<file path="config.mk">
export PLATFORM = ihp-sg13g2
export DESIGN_NAME = mem_arbiter
export DESIGN_NICKNAME = d
export VERILOG_FILES = /design/src/rtl/mem_arbiter.sv
export SDC_FILE = /design/constraint.sdc
export NUM_CORES = 1
export LEC_CHECK = 0
export BUFFER_PORTS_ARGS = -buffer_cell sg13g2_buf_2
export CORE_MARGIN = 25
export CORE_UTILIZATION = 45
export DETAILED_ROUTE_END_ITERATION = 12
export GPL_TIMING_DRIVEN = 0
export PLACE_DENSITY_LB_ADDON = 0.1
export SLEW_MARGIN = 20
export SYNTH_ARGS = -nofsm -noshare
export SYNTH_HDL_FRONTEND = slang
export SYNTH_SLANG_ARGS = --single-unit
</file>
<file path="constraint.sdc">
create_clock -name clk -period 0.8 [get_ports clk]
set_input_delay 0.12 -clock clk [delete_from_list [all_inputs] [get_ports clk]]
set_output_delay 0.12 -clock clk [all_outputs]
set_load 0.01 [all_outputs]
</file>
<file path="src/rtl/mem_arbiter.sv">
// Two-requester round-robin arbiter in front of a single-port synchronous memory.
// Each access goes IDLE -> ISSUE (grant + memory strobe) and, for reads, -> RDATA.
module mem_arbiter #(
    parameter int unsigned ADDR_WIDTH = 2,
    parameter int unsigned DATA_WIDTH = 8
) (
    input  logic                  clk,
    input  logic                  reset,
    input  logic                  req0,
    input  logic                  req1,
    input  logic                  we0,
    input  logic                  we1,
    input  logic [ADDR_WIDTH-1:0] addr0,
    input  logic [ADDR_WIDTH-1:0] addr1,
    input  logic [DATA_WIDTH-1:0] wdata0,
    input  logic [DATA_WIDTH-1:0] wdata1,
    output logic                  gnt0,
    output logic                  gnt1,
    output logic                  rvalid0,
    output logic                  rvalid1,
    output logic [DATA_WIDTH-1:0] rdata0,
    output logic [DATA_WIDTH-1:0] rdata1,
    output logic                  busy,
    output logic [ADDR_WIDTH-1:0] mem_addr,
    output logic                  mem_wr_en,
    output logic                  mem_rd_en,
    output logic [DATA_WIDTH-1:0] mem_wdata,
    input  logic [DATA_WIDTH-1:0] mem_rdata
);

    typedef enum logic [1:0] {
        IDLE  = 2'd0,
        ISSUE = 2'd1,
        RDATA = 2'd2
    } state_t;

    state_t                state_q, state_d;
    logic                  ptr_q, ptr_d;
    logic                  win_q, win_d;
    logic                  gnt0_q, gnt0_d;
    logic                  gnt1_q, gnt1_d;
    logic                  rvalid0_q, rvalid0_d;
    logic                  rvalid1_q, rvalid1_d;
    logic [DATA_WIDTH-1:0] rdata0_q, rdata0_d;
    logic [DATA_WIDTH-1:0] rdata1_q, rdata1_d;
    logic                  busy_q, busy_d;
    logic [ADDR_WIDTH-1:0] mem_addr_q, mem_addr_d;
    logic                  mem_wr_en_q, mem_wr_en_d;
    logic                  mem_rd_en_q, mem_rd_en_d;
    logic [DATA_WIDTH-1:0] mem_wdata_q, mem_wdata_d;

    // Requester 1 wins when alone, or when both ask and the pointer favours it.
    logic pick1_c;
    logic sel_we_c;
    assign pick1_c  = req1 & (~req0 | ptr_q);
    assign sel_we_c = pick1_c ? we1 : we0;

    always_comb begin
        state_d     = state_q;
        ptr_d       = ptr_q;
        win_d       = win_q;
        gnt0_d      = 1'b0;
        gnt1_d      = 1'b0;
        rvalid0_d   = 1'b0;
        rvalid1_d   = 1'b0;
        rdata0_d    = rdata0_q;
        rdata1_d    = rdata1_q;
        mem_addr_d  = mem_addr_q;
        mem_wdata_d = mem_wdata_q;
        mem_wr_en_d = 1'b0;
        mem_rd_en_d = 1'b0;

        unique case (state_q)
            IDLE: begin
                if (req0 || req1) begin
                    win_d       = pick1_c;
                    ptr_d       = ~pick1_c;
                    gnt0_d      = ~pick1_c;
                    gnt1_d      = pick1_c;
                    mem_addr_d  = pick1_c ? addr1 : addr0;
                    mem_wdata_d = pick1_c ? wdata1 : wdata0;
                    mem_wr_en_d = sel_we_c;
                    mem_rd_en_d = ~sel_we_c;
                    state_d     = ISSUE;
                end
            end
            ISSUE: begin
                state_d = mem_rd_en_q ? RDATA : IDLE;
            end
            RDATA: begin
                // Memory output is valid now: it sampled mem_rd_en at the end of ISSUE.
                if (win_q) begin
                    rdata1_d  = mem_rdata;
                    rvalid1_d = 1'b1;
                end else begin
                    rdata0_d  = mem_rdata;
                    rvalid0_d = 1'b1;
                end
                state_d = IDLE;
            end
            default: begin
                state_d = IDLE;
            end
        endcase

        busy_d = (state_d != IDLE);
    end

    always_ff @(posedge clk or negedge reset) begin
        if (!reset) begin
            state_q     <= IDLE;
            ptr_q       <= 1'b0;
            win_q       <= 1'b0;
            gnt0_q      <= 1'b0;
            gnt1_q      <= 1'b0;
            rvalid0_q   <= 1'b0;
            rvalid1_q   <= 1'b0;
            rdata0_q    <= '0;
            rdata1_q    <= '0;
            busy_q      <= 1'b0;
            mem_addr_q  <= '0;
            mem_wr_en_q <= 1'b0;
            mem_rd_en_q <= 1'b0;
            mem_wdata_q <= '0;
        end else begin
            state_q     <= state_d;
            ptr_q       <= ptr_d;
            win_q       <= win_d;
            gnt0_q      <= gnt0_d;
            gnt1_q      <= gnt1_d;
            rvalid0_q   <= rvalid0_d;
            rvalid1_q   <= rvalid1_d;
            rdata0_q    <= rdata0_d;
            rdata1_q    <= rdata1_d;
            busy_q      <= busy_d;
            mem_addr_q  <= mem_addr_d;
            mem_wr_en_q <= mem_wr_en_d;
            mem_rd_en_q <= mem_rd_en_d;
            mem_wdata_q <= mem_wdata_d;
        end
    end

    assign gnt0      = gnt0_q;
    assign gnt1      = gnt1_q;
    assign rvalid0   = rvalid0_q;
    assign rvalid1   = rvalid1_q;
    assign rdata0    = rdata0_q;
    assign rdata1    = rdata1_q;
    assign busy      = busy_q;
    assign mem_addr  = mem_addr_q;
    assign mem_wr_en = mem_wr_en_q;
    assign mem_rd_en = mem_rd_en_q;
    assign mem_wdata = mem_wdata_q;

endmodule

</file>
== After elaboration in Yosys (flattened, before gate mapping) ==
Index checks and enable logic that the tools add are counted.
Widths: inputs -> output; s select.

* Eq/ne operators: 2
* Bitwise gates (word level): 6
* Reductions and logical operators: 6
* Mux-type cells: 18

{| class="wikitable"
|+ Operators with widths
! kind !! number
|-
| $mux 1 || 13
|-
| $mux 8 || 1
|-
| $mux 2 || 3
|-
| $reduce_and 2->1 || 3
|-
| $not 1->1 || 4
|-
| $pmux 2 s2 || 1
|-
| $eq 2x1->1 const B || 1
|-
| $eq 2x2->1 const B || 1
|-
| $logic_not 2->1 || 1
|-
| $reduce_bool 2->1 || 1
|-
| $and 1x1->1 || 1
|-
| $logic_or 1x1->1 || 1
|-
| $or 1x1->1 || 1
|}

* Logic and storage cells: 46
* Flip-flop bits (word level): 37
* Output and inout bits: 33
* Input port bits: 34

== Depth between registers and ports, before layout ==
* Depth after elaboration: 7
* Mapped depth: 4
* Gate-level depth less buffers: 3

== Worst setup path before layout ==
No wires, ideal clock.

* Path type: flip-flop to flip-flop
* Start point: register state_q[1]
* End point: register rdata0_q[0], in the netlist rdata0[0]
* Path buffers: 1
* Period minus slack after synthesis: 777 ps
* Cell stages (with the launch flop): 5
* Arrival time: 655 ps
* Setup slack: 23 ps
* Path through: dfrbpq_1 nor2b_2 nor2b_2 buf_8 mux2_1

* Longest elaborated chain between the ends: 2

{| class="wikitable"
|+ RTL lines
! item !! RTL line !! text
|-
| start: declaration || 37 || <nowiki>state_t state_q, state_d;</nowiki>
|-
| start signal: assignment || 126 || <nowiki>state_q <= state_d;</nowiki>
|-
| $eq 2x2->1 || 73 || <nowiki>unique case (state_q)</nowiki>
|-
| $reduce_and 2->1 (no source line) || n/a ||
|-
| end signal: assignment || 133 || <nowiki>rdata0_q <= rdata0_d;</nowiki>
|-
| end: declaration || 44 || <nowiki>logic [DATA_WIDTH-1:0] rdata0_q, rdata0_d;</nowiki>
|}

No other way between the ends.
A chain may end at the register's enable or synchronous reset.

== Final worst setup path ==
* Start point: register ptr_q
* End point: register mem_wdata_q[0], in the netlist mem_wdata[0]

* Longest elaborated chain between the ends: 3

{| class="wikitable"
|+ RTL lines
! item !! RTL line !! text
|-
| start: declaration || 38 || <nowiki>logic ptr_q, ptr_d;</nowiki>
|-
| start signal: assignment || 127 || <nowiki>ptr_q <= ptr_d;</nowiki>
|-
| $or 1x1->1 || 55 || <nowiki>assign pick1_c = req1 & (~req0 | ptr_q);</nowiki>
|-
| $and 1x1->1 || 55 ||
|-
| $mux 8 || 81 || <nowiki>mem_wdata_d = pick1_c ? wdata1 : wdata0;</nowiki>
|-
| end signal: assignment || 139 || <nowiki>mem_wdata_q <= mem_wdata_d;</nowiki>
|-
| end: declaration || 50 || <nowiki>logic [DATA_WIDTH-1:0] mem_wdata_q, mem_wdata_d;</nowiki>
|}

No other way between the ends.

==> qor_table.md <==
| Quantity | Reported | Unit |
|:---|:---|:---|
| Run status | finished with violations | - |
| Failing checks | setup timing | - |
| Number of max-fanout violations in the final report | 0 | - |
| Flop2flop setup slack | -0.08 | ns |
| Final setup vio count | 19 | - |
| Cell area after technology mapping | 0.00298 | sq mm |
| Critical Path Sink Type | flip-flop | - |
| Antenna-violating nets left | 0 | - |
| Combined global-route utilization of all metal layers | 0.0587 | - |
| Placeable core area | 0.00640 | sq mm |
| Metal3 wire length | 3470 | microns |
| Cells after Synth | 138 | - |
| Horizontal extent of the die | 131 | microns |
| Latest clock arrival within the worst-skew pair | 0.22 | ns |
| Main area contributors after synthesis | dfrbpq_1 (61%), mux2_1 (11%), a221oi_1 (4.9%) | - |
| Post-placement worst setup slack | -0.314 | ns |
| Max Clock Freq | 1130 | MHz |
| H-tree depth | 3 | - |
| Yosys reg bits | 37 | - |
| TritonCTS buffer count | 9 | - |
| Y dimension of the die | 131 | microns |
| Minimum clock period | 0.884 | ns |
| Via count of the first global-routing pass | 1,501 | - |
| Worst Setup SP | ptr_q$_DFFE_PN0P_ | - |
| Simple logic cell fraction of the synthesized area | 0.0835 | - |
| Leak Pwr | 0.177 | uW |
| Number of fill cells | 343 | - |
| Maximum number of pins on one net before global-route repair | 9 | - |
| Worst Tran Pin Value | 0.220 | ns |
| Crit path capture | mem_wdata[0]$_DFFE_PN0P_ | - |
| Final Instance Count excl. Fillers | 238 | - |
| Die area | 0.0172 | sq mm |
| Min setup slack post-route | -0.0840 | ns |
| Worst reg2reg path depth | 5 | - |
| Starting Density | 0.465 | - |
| Max Slew Vio Count | 0 | - |
| Final clock skew | 0.00357 | ns |
| Antenna violations before repair | 0 | - |
| Wire length of the first global-routing pass | 10,800 | microns |
| HPWL reported at the end of detailed placement | 5850 | microns |
| I/O pin cnt | 67 | - |
| Number of placement rows | 21 | - |
| Worst reg2reg path endpoint | mem_wdata[0]$_DFFE_PN0P_ | - |
| Sum of routed wire length over all layers | 7360 | microns |
| CTS tree | built | - |
| Hold Fails Final Rpt | 0 | - |
| Required time worst endpoint | 0.90 | ns |
| Starting DRT DRC Count | 96 | - |
| Antenna Diode Count | 0 | - |
| Total number of nets in the final design | 271 | - |
| Routed length on Metal2 | 3660 | microns |
| Unrepaired setup endpoints after global routing | yes | - |
| I/O Buffers | 66 | - |
| Clock-pin slew on the worst setup and hold paths | 0.04 | ns |
| Net count of the mapped netlist | 172 | - |
| Combinational family with the most area after synthesis | compound AO/OA/AOI/OAI gates | - |
| Congestion Overflow GR | 0 | - |
| Post-route DRC | 0 | - |
| Via count | 1,418 | - |
| Final standard cell area without fillers | 0.00398 | sq mm |
| Startpoint of the worst-slack reg-to-reg timing path | ptr_q$_DFFE_PN0P_ | - |
| TritonRoute pass-1 iters | 4 | - |
| Share of cell area taken by muxes after synthesis | 0.110 | - |
| Max capacitance violation total | 0 | - |
| XOR/XNOR Fraction of Synth Area | 0 | - |
| Placed cell areas | 0.00369 | sq mm |
| Total placed cells including tap cells | 220 | - |
| Yosys cell types | 26 | - |
| Routed vias/inst | 5.96 | - |
| P per Cell Area | 1640 | mW/mm^2 |
| Synthesized area per cell | 21.6 | sq um |
| Fraction of the mapped netlist area in compound gates | 0.126 | - |
| Proportion of netlist area held by the largest area contributor | 0.609 | - |
| Maximum buffer depth of the clock tree | 2 | - |
| Ratio of final minimum period to clock period | 1.11 | - |
| Sequential area share after synthesis | 0.609 | - |
| Source of the worst hold timing path | wdata0[7] | - |
| Gp weighted congestion | 0.564 | - |
| Crit path DAT | 0.98 | ns |
| Clock root buffer | buf_4 | - |
| Tightest Hold Check Type | primary input to flip-flop | - |
| CTS sink cnt | 37 | - |
| Area added between synthesis and finish | 33.8 | % |
| Library cell occupying the most area in the post-synthesis netlist | dfrbpq_1 | - |
| Tapcell count | 0 | - |
| Max-slew headroom at the worst pin | 0.912 | - |
| Setup CP Type | flip-flop to flip-flop | - |
| DR WL/cell | 30.9 | microns |
| Fraction of final layout cells sized beyond drive strength 1 | 0.424 | - |
| Yosys Warn Count | 1 | - |
| Category of the worst setup path launch point | flip-flop | - |
| Max Fanout on Critical Path | 8 | - |
| IR drop worst, VDD | 11,400 | uV |
| Detail Route Metal4 WL | 229 | microns |
[kinds of logic after synthesis]
kind of cell	after synthesis
simple gates	26
buf+inv	24
compound gates	33
flops	37
mux	18
[metrics by stage]
step / hold WS (ns) / util / total power [uW] / TNS [ns]
2_1_floorplan: 0.217 / - / 4670 / 0
3_3_place_gp: 0.286 / 0.558 / 5480 / -0.238
3_5_place_dp: 0.289 / 0.577 / 5590 / -10.91
4_1_cts: 0.0656 / 0.618 / 6560 / -0.621
5_1_grt: 0.0572 / 0.622 / 6850 / -2.07
6_report: 0.0749 / 0.622 / 6520 / -0.687
[sequential cells by signal, summed over array words and instances, names as in the netlist]
register,flops
gnt1,1
mem_wdata,8
win_q,1
mem_addr,2
rdata1,8
mem_wr_en,1
ptr_q,1
rdata0,8
state_q,2
rvalid0,1
mem_rd_en,1
busy,1
gnt0,1
rvalid1,1
[final cells by class]
class / count / area (sq um) / area share
multi-input combinational: 77 / 958 / 0.241
sequential: 37 / 1820 / 0.457
clock buffer: 9 / 131 / 0.0328
buffer: 8 / 105 / 0.0264
inverter: 15 / 83.5 / 0.0210
clock inverter: 3 / 16.3 / 0.00410
timing repair buffer: 89 / 869 / 0.218
[worst max-delay path, stage by stage (launching register included)]
cell and delay (ns):
dfrbpq_2 0.20, nand2b_1 0.11, buf_4 0.10, buf_8 0.08, a221oi_1 0.17, a22oi_1 0.10
[synth_stat cells, drive strengths merged]
cell type and n:
dfrbpq 37, mux2 18, inv 15, o21ai 11, a221oi 10, a22oi 10
and2 10, buf 9, nor2 4, nand2 3, nor2b 3, or2 2
a21o 1, a21oi 1, and3 1, and4 1, nand2b 1, nand3 1
[how the worst min path moves through the flow]
| stage | slack, ns | cells past startpoint | end |
|---|---|---|---|
| 3_5_place_dp | 0.29 | 2 | mem_addr[1]$_DFFE_PN0P_ |
| 3_3_place_gp | 0.29 | 2 | mem_wdata[6]$_DFFE_PN0P_ |
| 6_report | 0.07 | 3 | mem_wdata[7]$_DFFE_PN0P_ |
| 4_1_cts | 0.07 | 3 | mem_wdata[7]$_DFFE_PN0P_ |
| 2_1_floorplan | 0.22 | 0 | busy$_DFF_PN0_ |
| 5_1_grt | 0.06 | 3 | mem_addr[1]$_DFFE_PN0P_ |
[report_power, final]
group | internal [uW] | switching [uW]
Sequential | 3560 | 262
Clock | 423 | 418
Combinational | 1010 | 847
Total | 4990 | 1530
[metal layers]
metal,vias to the layer above,part of all wire,global-route usage
Metal1,720,-,-
Metal2,664,0.50,0.143
Metal3,34,0.47,0.0954
Metal4,0,0.031,0.00159
Metal5,-,0,0
[repair_timing]
item / in CTS / in global routing
resized for setup: 20 / 5
pin swaps: 4 / 8
hold buffers: 0 / 0
setup buffers: 7 / 1
setup endpoints to repair: 38 / 32
[cells in the final DEF, fill, tap and decap left out, drive strengths merged]
cell and instances:
mux2 18, dfrbpq 37, buf 106, and3 1, nand2 3, nand2b 1, nor2b 3, and2 10
a21oi 1, a221oi 10, and4 1, a21o 1, o21ai 11, nand3 1, nor2 4, a22oi 10
inv 18, or2 2
Note: power is estimated with default switching activity, not from simulation.
